## src/rtl/rf_access_ctrl_pkg.sv

```systemverilog
// Shared definitions for the register-file access controller.
// Widths, FSM state encoding and the read-only zero-register address.
// Imported by the interface and the controller.
package rf_access_ctrl_pkg;

  localparam int DATA_WIDTH = 32;
  localparam int REG_ADDR_W = 5;

  typedef logic [DATA_WIDTH-1:0] data_t;
  typedef logic [REG_ADDR_W-1:0] raddr_t;

  // Register 0 always reads as zero, so writes to it are dropped.
  localparam raddr_t ZERO_REG = '0;

  typedef enum logic [2:0] {
    ST_IDLE     = 3'd0,
    ST_RD_ISSUE = 3'd1,
    ST_RD_CAPT  = 3'd2,
    ST_RD_DONE  = 3'd3,
    ST_WR_ISSUE = 3'd4,
    ST_WR_DONE  = 3'd5
  } state_t;

  function automatic logic is_zero_reg(input raddr_t a);
    return a == ZERO_REG;
  endfunction

endpackage

```

## src/rtl/rf_access_ctrl_if.sv

```systemverilog
// Bundle between the requester/register file and the access controller.
// Requester side: op_req/rs*_addr -> opnd*/opnd_valid, wb_req/wb_* -> wb_ack, busy.
// RF side: rf_read/rf_write strobes, latched addresses/data, rf_data_r* read back.
interface rf_access_ctrl_if;
  import rf_access_ctrl_pkg::*;

  // requester channel
  logic   op_req;
  raddr_t rs1_addr;
  raddr_t rs2_addr;
  data_t  opnd1;
  data_t  opnd2;
  logic   opnd_valid;
  logic   wb_req;
  raddr_t wb_addr;
  data_t  wb_data;
  logic   wb_ack;
  logic   busy;

  // register-file channel
  logic   rf_read;
  logic   rf_write;
  raddr_t rf_addr_r1;
  raddr_t rf_addr_r2;
  raddr_t rf_addr_w;
  data_t  rf_data_w;
  data_t  rf_data_r1;
  data_t  rf_data_r2;

  // environment: requester plus register file
  modport master (
    output op_req, rs1_addr, rs2_addr, wb_req, wb_addr, wb_data,
    output rf_data_r1, rf_data_r2,
    input  opnd1, opnd2, opnd_valid, wb_ack, busy,
    input  rf_read, rf_write, rf_addr_r1, rf_addr_r2, rf_addr_w, rf_data_w
  );

  // the controller
  modport slave (
    input  op_req, rs1_addr, rs2_addr, wb_req, wb_addr, wb_data,
    input  rf_data_r1, rf_data_r2,
    output opnd1, opnd2, opnd_valid, wb_ack, busy,
    output rf_read, rf_write, rf_addr_r1, rf_addr_r2, rf_addr_w, rf_data_w
  );

endinterface

```

## src/rtl/rf_access_ctrl.sv

```systemverilog
// Purpose: sequences operand fetches and writebacks against a 2R/1W register file.
// Latency: fetch -> opnd_valid 3 cycles after acceptance; writeback -> wb_ack 2 cycles.
// Backpressure: requests only sampled in IDLE (busy=0); requests during busy are dropped, not queued.
// Ports: clk, rst_n (async active-low), bus (rf_access_ctrl_if.slave).
module rf_access_ctrl
  import rf_access_ctrl_pkg::*;
(
  input  logic               clk,
  input  logic               rst_n,
  rf_access_ctrl_if.slave    bus
);

  state_t state_q, state_d;
  raddr_t rs1_q, rs1_d;
  raddr_t rs2_q, rs2_d;
  raddr_t wa_q, wa_d;
  data_t  wd_q, wd_d;
  data_t  opnd1_q, opnd1_d;
  data_t  opnd2_q, opnd2_d;
  logic   rf_read_q, rf_read_d;
  logic   rf_write_q, rf_write_d;
  logic   opnd_valid_q, opnd_valid_d;
  logic   wb_ack_q, wb_ack_d;
  logic   busy_q, busy_d;

  always_comb begin
    state_d = state_q;
    rs1_d   = rs1_q;
    rs2_d   = rs2_q;
    wa_d    = wa_q;
    wd_d    = wd_q;
    opnd1_d = opnd1_q;
    opnd2_d = opnd2_q;

    unique case (state_q)
      ST_IDLE: begin
        // Writeback wins so a same-cycle fetch sees the new value.
        if (bus.wb_req) begin
          wa_d    = bus.wb_addr;
          wd_d    = bus.wb_data;
          state_d = ST_WR_ISSUE;
        end else if (bus.op_req) begin
          rs1_d   = bus.rs1_addr;
          rs2_d   = bus.rs2_addr;
          state_d = ST_RD_ISSUE;
        end
      end
      ST_RD_ISSUE: state_d = ST_RD_CAPT;
      ST_RD_CAPT: begin
        // Only point where RF read data is sampled; outside it the bus may float.
        opnd1_d = bus.rf_data_r1;
        opnd2_d = bus.rf_data_r2;
        state_d = ST_RD_DONE;
      end
      ST_RD_DONE:  state_d = ST_IDLE;
      ST_WR_ISSUE: state_d = ST_WR_DONE;
      ST_WR_DONE:  state_d = ST_IDLE;
      default:     state_d = ST_IDLE;
    endcase

    // Outputs are decoded from the next state so they come straight off flops.
    rf_read_d    = (state_d == ST_RD_ISSUE) || (state_d == ST_RD_CAPT);
    rf_write_d   = (state_d == ST_WR_ISSUE) && !is_zero_reg(wa_d);
    opnd_valid_d = (state_d == ST_RD_DONE);
    wb_ack_d     = (state_d == ST_WR_DONE);
    busy_d       = (state_d != ST_IDLE);
  end

  always_ff @(posedge clk or negedge rst_n) begin
    if (!rst_n) begin
      state_q      <= ST_IDLE;
      rs1_q        <= '0;
      rs2_q        <= '0;
      wa_q         <= '0;
      wd_q         <= '0;
      opnd1_q      <= '0;
      opnd2_q      <= '0;
      rf_read_q    <= 1'b0;
      rf_write_q   <= 1'b0;
      opnd_valid_q <= 1'b0;
      wb_ack_q     <= 1'b0;
      busy_q       <= 1'b0;
    end else begin
      state_q      <= state_d;
      rs1_q        <= rs1_d;
      rs2_q        <= rs2_d;
      wa_q         <= wa_d;
      wd_q         <= wd_d;
      opnd1_q      <= opnd1_d;
      opnd2_q      <= opnd2_d;
      rf_read_q    <= rf_read_d;
      rf_write_q   <= rf_write_d;
      opnd_valid_q <= opnd_valid_d;
      wb_ack_q     <= wb_ack_d;
      busy_q       <= busy_d;
    end
  end

  assign bus.opnd1      = opnd1_q;
  assign bus.opnd2      = opnd2_q;
  assign bus.opnd_valid = opnd_valid_q;
  assign bus.wb_ack     = wb_ack_q;
  assign bus.busy       = busy_q;
  assign bus.rf_read    = rf_read_q;
  assign bus.rf_write   = rf_write_q;
  assign bus.rf_addr_r1 = rs1_q;
  assign bus.rf_addr_r2 = rs2_q;
  assign bus.rf_addr_w  = wa_q;
  assign bus.rf_data_w  = wd_q;

endmodule

```

## src/flat_wrapper.sv

```systemverilog
// flat-port wrapper written by rule: the top's interface ports become plain ports
module rf_access_ctrl_flat import rf_access_ctrl_pkg::*;
  (clk, rst_n, bus_op_req, bus_rs1_addr, bus_rs2_addr, bus_wb_req, bus_wb_addr, bus_wb_data, bus_rf_data_r1, bus_rf_data_r2, bus_opnd1, bus_opnd2, bus_opnd_valid, bus_wb_ack, bus_busy, bus_rf_read, bus_rf_write, bus_rf_addr_r1, bus_rf_addr_r2, bus_rf_addr_w, bus_rf_data_w);
  rf_access_ctrl_if bus_i ();
  input  logic clk;
  input  logic rst_n;
  input wire logic [$bits(bus_i.op_req)-1:0] bus_op_req;
  input wire logic [$bits(bus_i.rs1_addr)-1:0] bus_rs1_addr;
  input wire logic [$bits(bus_i.rs2_addr)-1:0] bus_rs2_addr;
  input wire logic [$bits(bus_i.wb_req)-1:0] bus_wb_req;
  input wire logic [$bits(bus_i.wb_addr)-1:0] bus_wb_addr;
  input wire logic [$bits(bus_i.wb_data)-1:0] bus_wb_data;
  input wire logic [$bits(bus_i.rf_data_r1)-1:0] bus_rf_data_r1;
  input wire logic [$bits(bus_i.rf_data_r2)-1:0] bus_rf_data_r2;
  output wire logic [$bits(bus_i.opnd1)-1:0] bus_opnd1;
  output wire logic [$bits(bus_i.opnd2)-1:0] bus_opnd2;
  output wire logic [$bits(bus_i.opnd_valid)-1:0] bus_opnd_valid;
  output wire logic [$bits(bus_i.wb_ack)-1:0] bus_wb_ack;
  output wire logic [$bits(bus_i.busy)-1:0] bus_busy;
  output wire logic [$bits(bus_i.rf_read)-1:0] bus_rf_read;
  output wire logic [$bits(bus_i.rf_write)-1:0] bus_rf_write;
  output wire logic [$bits(bus_i.rf_addr_r1)-1:0] bus_rf_addr_r1;
  output wire logic [$bits(bus_i.rf_addr_r2)-1:0] bus_rf_addr_r2;
  output wire logic [$bits(bus_i.rf_addr_w)-1:0] bus_rf_addr_w;
  output wire logic [$bits(bus_i.rf_data_w)-1:0] bus_rf_data_w;
  assign bus_i.op_req = bus_op_req;
  assign bus_i.rs1_addr = bus_rs1_addr;
  assign bus_i.rs2_addr = bus_rs2_addr;
  assign bus_i.wb_req = bus_wb_req;
  assign bus_i.wb_addr = bus_wb_addr;
  assign bus_i.wb_data = bus_wb_data;
  assign bus_i.rf_data_r1 = bus_rf_data_r1;
  assign bus_i.rf_data_r2 = bus_rf_data_r2;
  assign bus_opnd1 = bus_i.opnd1;
  assign bus_opnd2 = bus_i.opnd2;
  assign bus_opnd_valid = bus_i.opnd_valid;
  assign bus_wb_ack = bus_i.wb_ack;
  assign bus_busy = bus_i.busy;
  assign bus_rf_read = bus_i.rf_read;
  assign bus_rf_write = bus_i.rf_write;
  assign bus_rf_addr_r1 = bus_i.rf_addr_r1;
  assign bus_rf_addr_r2 = bus_i.rf_addr_r2;
  assign bus_rf_addr_w = bus_i.rf_addr_w;
  assign bus_rf_data_w = bus_i.rf_data_w;
  rf_access_ctrl u_core (.clk(clk), .rst_n(rst_n), .bus(bus_i));
endmodule
```

## config.mk

```make
export PLATFORM = asap7
export DESIGN_NAME = rf_access_ctrl_flat
export DESIGN_NICKNAME = d
export VERILOG_FILES = /design/src/rtl/rf_access_ctrl_pkg.sv /design/src/rtl/rf_access_ctrl_if.sv /design/src/rtl/rf_access_ctrl.sv /design/src/flat_wrapper.sv
export SDC_FILE = /design/constraint.sdc
export NUM_CORES = 1
export LEC_CHECK = 0
export ABC_AREA = 1
export BUFFER_PORTS_ARGS = -buffer_cell BUFx2_ASAP7_75t_R
export CORE_UTILIZATION = 40
export CORNER = TC
export DETAILED_ROUTE_END_ITERATION = 7
export PLACE_DENSITY = 0.68
export SETUP_SLACK_MARGIN = 5.0
export SYNTH_ARGS = -nofsm -noshare
export SYNTH_HDL_FRONTEND = slang
export SYNTH_SLANG_ARGS = --single-unit
```

## constraint.sdc

```tcl
# times in ps, capacitances in fF
create_clock -name clk -period 261 [get_ports clk]
set_input_delay 39.15 -clock clk [delete_from_list [all_inputs] [get_ports clk]]
set_output_delay 39.15 -clock clk [all_outputs]
set_load 10 [all_outputs]
```

* After elaboration in Yosys (flattened, before gate mapping) *
Cells that the tools add are included.

word-level totals
  latch bits = 0
  bits in writable memories = 0
  register bits = 119
  memories = 0
  memory bits (read-only) = 0
  input bits = 115
  word-level logic and storage cells = 34

operators by class
  reduce and logical (&&, ||, !) cells = 8
  magnitude comparators = 0
  $mul = 0
  mux-type cells = 5
  add/subtract/negate cells = 0
  bitwise operators = 1
  shifts and indexed selects = 0
  divide/modulo/power cells = 0
  equality and inequality tests = 8

operators with widths
  operator                                        number
  case mux 3 bit (4 select lines)                 1
  2-to-1 mux 5 bit                                2
  == test 3 x 2 -> 1 bit (second input constant)  3
  == test 3 bit (second input constant)           3
  == test 3 x 1 -> 1 bit (second input constant)  2
  2-to-1 mux 3 bit                                2
  zero test 5 bit                                 1
  zero test 3 bit                                 1
  AND reduction 3 bit                             1
  nonzero test 3 bit                              1
  AND reduction 2 bit                             1
  logical AND 1 bit                               1
  zero test 1 bit                                 1
  logical OR 1 bit                                1
  inverter 1 bit                                  1

* Logic depth before layout (Yosys ltp) *
Gate-level depths: netlist (run 1).

  word-level depth = 5
  mapped depth = 7
  mapped depth without buffers = 5

* Least setup slack after synthesis (run 1) *
Ideal clock, no wire load.

  path kind = flip-flop to flip-flop
  from = register u_core.state_q[1]
  to = register u_core.busy_q (netlist: u_core.bus.busy)
  required time = 232.8 ps
  stages on the path, launching flop included = 8
  path buffers = 2
  arrival = 200.8 ps
  clock period less this slack = 229.0 ps
  slack = 32.0 ps
  cells stage by stage = DFFASRHQNx1 > INVx1 > AND3x1 > BUFx3 > BUFx12f > NOR2x1 > AND2x2 > NAND3x1

on the way
  longest elaborated chain between the ends = 4
  elaborated cells on any way between the ends = 8

RTL lines
  item                                 RTL line              RTL
  start: declaration                   rf_access_ctrl.sv:13  state_t state_q, state_d;
  start signal: assignment             rf_access_ctrl.sv:84  state_q <= state_d;
  2-to-1 mux 3 bit                     rf_access_ctrl.sv:42  end else if (bus.op_req) begin
  2-to-1 mux 3 bit                     rf_access_ctrl.sv:38  if (bus.wb_req) begin
  case mux 3 bit (4 select lines) (*)  rf_access_ctrl.sv:35  unique case (state_q)
  nonzero test 3 bit (*)               rf_access_ctrl.sv:66  busy_d = (state_d != ST_IDLE);
  net u_core.busy_d                    rf_access_ctrl.sv:24  logic busy_q, busy_d;
  end signal: assignment               rf_access_ctrl.sv:95  busy_q <= busy_d;
  end: declaration                     rf_access_ctrl.sv:24

Mark *: on every way through the listed nets, which the timed path passes. The rest lies on a longest branch.
A chain may end at the register's enable or synchronous reset.

* Worst setup path after layout (run 1) *
  from = register u_core.state_q[1]
  to = register u_core.opnd1_q[21] (netlist: u_core.bus.opnd1[21])

on the way
  longest elaborated chain between the ends = 1

RTL lines
  item                    RTL line              RTL
  == test 3 x 2 -> 1 bit  rf_access_ctrl.sv:35
  end signal: assignment  rf_access_ctrl.sv:89  opnd1_q <= opnd1_d;
  end: declaration        rf_access_ctrl.sv:18  data_t opnd1_q, opnd1_d;

Every way passes these cells.

==> impl_metrics.yaml, run 1 <==
cts:
  clk_transition_reported_paths_ps: 15
  cts-buffers-inserted: 17
  clk_path_buf_depth: 2
  worstSkewPairLatency_ps: 83
  cts_tree: "done"
  clock_tree.htree_level_count: 4
  clk_root_buffer_cell: "BUFx4_ASAP7_75t_R"
  setup_fix_bufs_post_cts: 0
  cts.sink_count: 119
timing:
  skew_ps: 5.573
  finalWorstPathRequiredPeriod_ps: 247.4
  setup_viol_count_final: 0
  fin_hold_ws_ps: 6.773
  fraction_of_the_cycle_the_final_worst_path_needs: 0.9480
  setup-tns-final_ps: 0
  rsz0062_at_grt: "no"
  fmax_ghz: 4.042
  worstMarginPinSlew_ps: 146.0
  timing_max_transition_violations_final: 0
  slew_headroom: 0.5439
  finalHoldViolCount: 0
worst_setup_path:
  rr_startpoint: "u_core.state_q[1]"
  setup.worst_path.start_class: "flip-flop"
  timing_worst_setup_path_type: "reg2reg"
  r2r-end: "u_core.bus.opnd1[21]"
  cp.arrival_ps: 321
  r2r_slack_ps: 14
  critPathRequiredTime_ps: 335
  worst_path_most_repeated_cell: "BUFx6f_ASAP7_75t_R"
  critPathCaptureType: "flip-flop"
  worstPathCellList: "INVx1, AND3x1, BUFx6f, BUFx6f, NOR2x1, AO21x1"
  critical-path-max-stage-delay_ps: 70
  worst-r2r-cell-count: 6
  critPathSlowestCell: "DFFASRHQNx1_ASAP7_75t_R"
  path_max_fanout: 28
power_and_ir_drop:
  clkPwrFrac: 0.149
  worst_ir_drop_vdd_mv: 9.069
  p_int_mw: 1.928
  power.leakage_nw: 81.40
  seq_power_share: 0.280
  p_per_area_mw_per_mm2: 32180
  comb_power_share: 0.571
  switching_share: 0.4964
  power_switching_mw: 1.901
  report.power.total_mw: 3.829
synth:
  post_synth_instance_area_sq_um: 75.54
  synthDistinctLibCells: 22
  netlist.top_cell.by_area: "DFFASRHQNx1_ASAP7_75t_R"
  postSynthAreaPerCell_sq_um: 0.1464
  synth_sequential_area_ratio: 0.5972
  syn_inst: 516
  netlist.area_leader.share: 0.5972
  ys_top_cells_by_area: "DFFASRHQNx1_ASAP7_75t_R 60%, AO21x1_ASAP7_75t_R 11%, NOR2x1_ASAP7_75t_R 7.8%"
  synth.ff_latch_count: 119
  yosys_warnings: 1
  synth-main-ff-cell: "DFFASRHQNx1_ASAP7_75t_R"
  asyncSetResetFlopFracSynth: 1.000
  most_frequent_cell_after_synthesis: "INVx1_ASAP7_75t_R"
  synth.cells.most_frequent: "127 x INVx1_ASAP7_75t_R, 119 x DFFASRHQNx1_ASAP7_75t_R, 99 x AO21x1_ASAP7_75t_R"
global_routing:
  grt_pass1_vias: 6376
  grt_max_degree: 35
  grt-ovfl-total: 0
  groute.usage.overall: 0.09675
  grt_pass1_wl_mm: 3.090
final_layout:
  total_number_of_nets_in_the_final_design: 1185
  final_core_util: 0.6424
  fraction_of_final_layout_cells_sized_beyond_drive_strength_1: 0.4543
  stdcell_count: 1183
  fillCellCount: 961
  antenna-diode-count: 0
  flow.area_growth_from_synthesis_pct: 57.48
drt:
  routed_wl_mm: 1.936
  dr.first_iter.drc_count: 145
  remaining_drc_errors: 0
  post_drt_wl_per_cell_um: 1.637
  detailroute.wirelength.m3_um: 876
  postRouteAntennaNets: 0
  route.m4.wl_um: 276
  drtPass1Iterations: 4
  post_drt_via_cell_ratio: 5.563
  routed-via-count: 6581
  m2_wire_length_um: 678
flow_run:
  drv.max_cap_violation_count: 0
placed_design:
  hpwlAfterDp_mm: 1.308
  numPlacedInstances: 955
  gp_congestion: 0.5638
  io_buffer_count: 230
min_path:
  timing.hold.worst.class: "in2reg"
  timing.hold.worst_endpoint: "u_core.bus.rf_data_w[25]"
  holdPathStages: 4
  timing.hold.worst.start: "bus_wb_data[25]"
floorplan:
  starting_density_of_the_core: 0.4080
  design.core.area_sq_um: 185.2
  boundaryPins: 231
  dieArea_sq_um: 247.8
  vertical_die_dimension_um: 15.74
  core.rowCount: 50
  dieWidth_um: 15.74
run_status:
  status: "finished clean"
flip-flops by register name, indices dropped and copies added (netlist names), 3 cells and up:
signal and flops:
u_core.bus.opnd2 32, u_core.bus.rf_addr_r2 5, u_core.bus.opnd1 32, u_core.bus.rf_addr_r1 5, u_core.bus.rf_addr_w 5, u_core.state_q 3
u_core.bus.rf_data_w 32
repair_timing:
action | in CTS | in global routing
endpoints found under the hold margin | 142 | 1
setup endpoints to repair | 0 | 2
resized for setup | 0 | 1
hold buffers | 195 | 1
metal layers:
metal  part of all wire  vias to the layer above  track usage
M2                 0.35                     3427       0.2113
M6                    0                        0            0
M5                0.054                        2      0.03153
M1                    -                     2549            -
M3                 0.45                      490       0.1831
M7                    0                        -            0
M4                 0.14                      113      0.05285
critical path: cells and delay by family, from the launching register on:
kind | cells | cell delay [ps]
buf+inv | 3 | 83
flops | 1 | 70
simple gates | 2 | 47
compound gates | 1 | 24
per-stage QoR:
step / setup slack, ps / instance area [sq um]
after floorplan: 32.04 / 80.70
after global placement: 23.71 / 99.71
after detailed placement: 19.26 / 99.71
after CTS: 15.12 / 118.9
after global routing: 6.746 / 119.0
final: 13.58 / 119.0
placed cells by master, fill, tap and decap left out, drive strengths merged:
cell type  Yosys  final
INV          127    137
BUF           27    466
OR2            1      1
OAI21          8      8
NOR3           1      1
OR3            2      2
TIEHI          1    119
NAND2         14     14
NAND3          1      1
OA21          10     10
DFFASRHQN    119    119
AND2           4      4
AOI21          2      2
NOR2          67     67
AO21          99     99
AND3          33     33
how the worst max path moves through the flow:
stage / endpoint / cells past startpoint / from / slack, ps
after detailed placement: u_core.bus.opnd2[0] / 5 / u_core.state_q[1] / 19
after floorplan: u_core.bus.busy / 7 / u_core.state_q[1] / 32
after CTS: u_core.bus.opnd2[0] / 6 / u_core.state_q[1] / 15
after global placement: u_core.bus.rf_addr_r1[3] / 6 / u_core.state_q[2] / 24
after global routing: u_core.bus.opnd1[17] / 6 / u_core.state_q[1] / 7
final: u_core.bus.opnd1[21] / 6 / u_core.state_q[1] / 14
area by class of cell:
class,count,area [sq um],share of cell area
Clock buffer,22,4.097,0.03444
Multi-Input combinational cell,242,21.93,0.1843
Sequential cell,119,45.11,0.3792
Tap cell,100,2.916,0.02451
Inverter,127,5.555,0.04670
Tie cell,119,5.205,0.04376
Timing Repair Buffer,444,33.32,0.2801
Clock inverter,10,0.8311,0.006986
power by group through the flow:
stage	sequential [mW]	clock (mW)	combinational, mW
2_1_floorplan	1.06	0	1.74
3_3_place_gp	1.08	0	2.12
3_5_place_dp	1.08	0	2.13
4_1_cts	1.07	0.578	2.19
5_1_grt	1.09	0.599	2.25
6_report	1.07	0.571	2.19
logic make-up (layout without fill, tap and decap cells):
group / count (synthesis) / in the layout / share of synthesized area
AO/OA/AOI/OAI: 119 / 119 / 0.1436
flip-flops: 119 / 119 / 0.5972
other: 1 / 119 / 0.0005790
buffers and inverters: 154 / 603 / 0.1119
AND/OR/NAND/NOR: 123 / 123 / 0.1467
(Power assumes the default switching activity.)
==> inputs of run 2 (changes only) <==
BUFFER_PORTS_ARGS = -buffer_cell BUFx4_ASAP7_75t_R   (was -buffer_cell BUFx2_ASAP7_75t_R)
CORE_ASPECT_RATIO = 1.75   (was not set)
==> run 2 against run 1 <==
Clock-buffer cell count grew 5. Via count is essentially flat. Cell count grew 1.9%. Critical endpoint is now u_core.bus.rf_addr_r2[1]. Worst setup slack lost 0.49 ps. Critical path type unchanged. Die area grew 0.87%. Utilization grew 3.3 points. Worst hold slack lost 3.0 ps.
==> impl_metrics.yaml, run 2 (synthesis results as in run 1) <==
run_status:
  status: "finished clean"
cts:
  cts-buffers-inserted: 17
  clk_root_buffer_cell: "BUFx4_ASAP7_75t_R"
  clock_tree.htree_level_count: 4
  cts.sink_count: 119
  cts_tree: "done"
  clk_path_buf_depth: 2
  worstSkewPairLatency_ps: 84
  clk_transition_reported_paths_ps: 15
  setup_fix_bufs_post_cts: 0
worst_setup_path:
  timing_worst_setup_path_type: "reg2reg"
  worst-r2r-cell-count: 6
  rr_startpoint: "u_core.state_q[2]"
  r2r-end: "u_core.bus.rf_addr_r2[1]"
  critPathCaptureType: "flip-flop"
  timing.critical_path.buf_inv: 2
  cp_top_family: "simple AND/OR/NAND/NOR gates"
  r2r_slack_ps: 13
  worstPathCellList: "INVx1, OR2x2, OR3x1, BUFx6f, NAND2x1, OA21x2"
  worst-path-stages: 6
  critPathRequiredTime_ps: 323
  crit_path_end: "u_core.bus.rf_addr_r2[1]"
  worst_setup_path_startpoint: "u_core.state_q[2]"
  cp.arrival_ps: 310
  critical-path-max-stage-delay_ps: 77
  path_max_fanout: 10
  setup.worst_path.start_class: "flip-flop"
  critPathSlowestCell: "DFFASRHQNx1_ASAP7_75t_R"
timing:
  setup_viol_count_final: 0
  finalHoldViolCount: 0
  setup-tns-final_ps: 0
  skew_ps: 4.966
  worstMarginPinSlew_ps: 109.2
  slew_headroom: 0.6589
  timing_max_transition_violations_final: 0
  finalWorstPathRequiredPeriod_ps: 247.9
  fmax_ghz: 4.034
  fraction_of_the_cycle_the_final_worst_path_needs: 0.9499
  rsz0062_at_grt: "no"
global_routing:
  grt_pass1_wl_mm: 3.040
  grt_max_degree: 45
  grt-ovfl-total: 0
  grt_pass1_vias: 6398
  groute.usage.overall: 0.09528
power_and_ir_drop:
  comb_power_share: 0.585
  switching_share: 0.4679
  power_switching_mw: 1.894
  report.power.total_mw: 4.048
  clkPwrFrac: 0.150
  p_per_area_mw_per_mm2: 32130
  seq_power_share: 0.265
  worst_ir_drop_vdd_mv: 11.28
  p_int_mw: 2.154
  power.leakage_nw: 93.11
flow_run:
  drv.max_cap_violation_count: 0
floorplan:
  vertical_die_dimension_um: 20.18
  design.core.area_sq_um: 186.6
  dieWidth_um: 12.39
  boundaryPins: 231
  core.rowCount: 67
  dieArea_sq_um: 250.0
  starting_density_of_the_core: 0.4049
final_layout:
  fraction_of_final_layout_cells_sized_beyond_drive_strength_1: 0.4482
  final_cell_mix: "231 x BUFx4_ASAP7_75t_R, 189 x BUFx2_ASAP7_75t_R, 127 x INVx1_ASAP7_75t_R"
  fillCellCount: 841
  final_core_util: 0.6752
  flow.area_growth_from_synthesis_pct: 66.78
  register_area_sq_um: 45.11
  layout_commonest_cell: "BUFx4_ASAP7_75t_R"
  antenna-diode-count: 0
  total_number_of_nets_in_the_final_design: 1173
  multi_input_area_sq_um: 21.93
drt:
  remaining_drc_errors: 0
  postRouteAntennaNets: 0
  drtPass1Iterations: 4
  routed-via-count: 6577
  post_drt_via_cell_ratio: 5.458
  routed_wl_mm: 2.053
  post_drt_wl_per_cell_um: 1.704
  dr.first_iter.drc_count: 97
placed_design:
  io_buffer_count: 230
  hpwlAfterDp_mm: 1.453
  gp_congestion: 0.5641
min_path:
  timing.hold.worst.class: "in2reg"
==> run 2: changes by cell type in the layout (fill, tap and decap cells not counted), sizes merged <==
cell	delta
INV	-5
BUF	-7
==> run 2: worst min-delay path, stage by stage <==
cell	delay (ps)
BUFx2_ASAP7_75t_R	15
BUFx4_ASAP7_75t_R	24
INVx1_ASAP7_75t_R	10
OAI21x1_ASAP7_75t_R	12
==> run 2: metal layers <==
metal  vias to the layer above  part of all wire  GRT usage  wire length (um)
M1                        2525                 -          -                 -
M2                        3476              0.30     0.1703               613
M3                         438              0.54     0.2115              1108
M4                         138             0.094    0.04258               192
M5                           0             0.067    0.03977               138
M6                           0                 0          0                 0
M7                           -                 0          0                 0
==> run 2: worst min-delay path by stage <==
| stage | startpoint | endpoint | slack, ps | cells past startpoint |
|---|---|---|---|---|
| 6_report | bus_wb_addr[0] | u_core.bus.rf_addr_w[0] | 4 | 4 |
| 3_3_place_gp | rst_n | u_core.bus.rf_data_w[15] | 53 | 1 |
| 3_5_place_dp | rst_n | u_core.bus.rf_data_w[15] | 53 | 1 |
| 2_1_floorplan | rst_n | u_core.bus.busy | 18 | 0 |
| 4_1_cts | bus_rf_data_r2[20] | u_core.bus.opnd2[20] | 0.07 | 3 |
| 5_1_grt | bus_rf_data_r1[15] | u_core.bus.opnd1[15] | 0.2 | 3 |
==> run 2: what timing repair did <==
action | in CTS | in global routing
gates resized for setup | 0 | 1
hold buffers | 124 | 61
setup endpoints to repair | 0 | 2
endpoints found under the hold margin | 135 | 66
==> run 2: power groups by stage <==
stage	registers, mW	clock network [mW]	logic, mW
after floorplan	1.06	0	1.74
after detailed placement	1.08	0	2.32
after CTS	1.07	0.612	2.36
final	1.07	0.605	2.37
after global routing	1.09	0.629	2.44
after global placement	1.08	0	2.30
==> run 2: cell type report <==
type | instances | area share
clock buffer | 27 | 0.03912
clock inverter | 5 | 0.002893
inverter | 127 | 0.04409
multi-input combinational | 242 | 0.1741
sequential | 119 | 0.3581
tap | 134 | 0.03101
tie | 119 | 0.04131
timing repair buffer | 432 | 0.3095
==> run 2: metrics by stage <==
step / hold WS, ps / instance area (sq um) / setup slack (ps) / instances
finish: 3.760 / 126.0 / 13.08 / 1205
global route: 0.2010 / 126.0 / 6.204 / 1205
CTS: 0.06805 / 121.4 / 15.99 / 1143
detailed placement: 52.95 / 107.1 / 19.81 / 987
global placement: 52.74 / 107.1 / 24.03 / 987
floorplan: 17.99 / 80.70 / 32.04 / 634
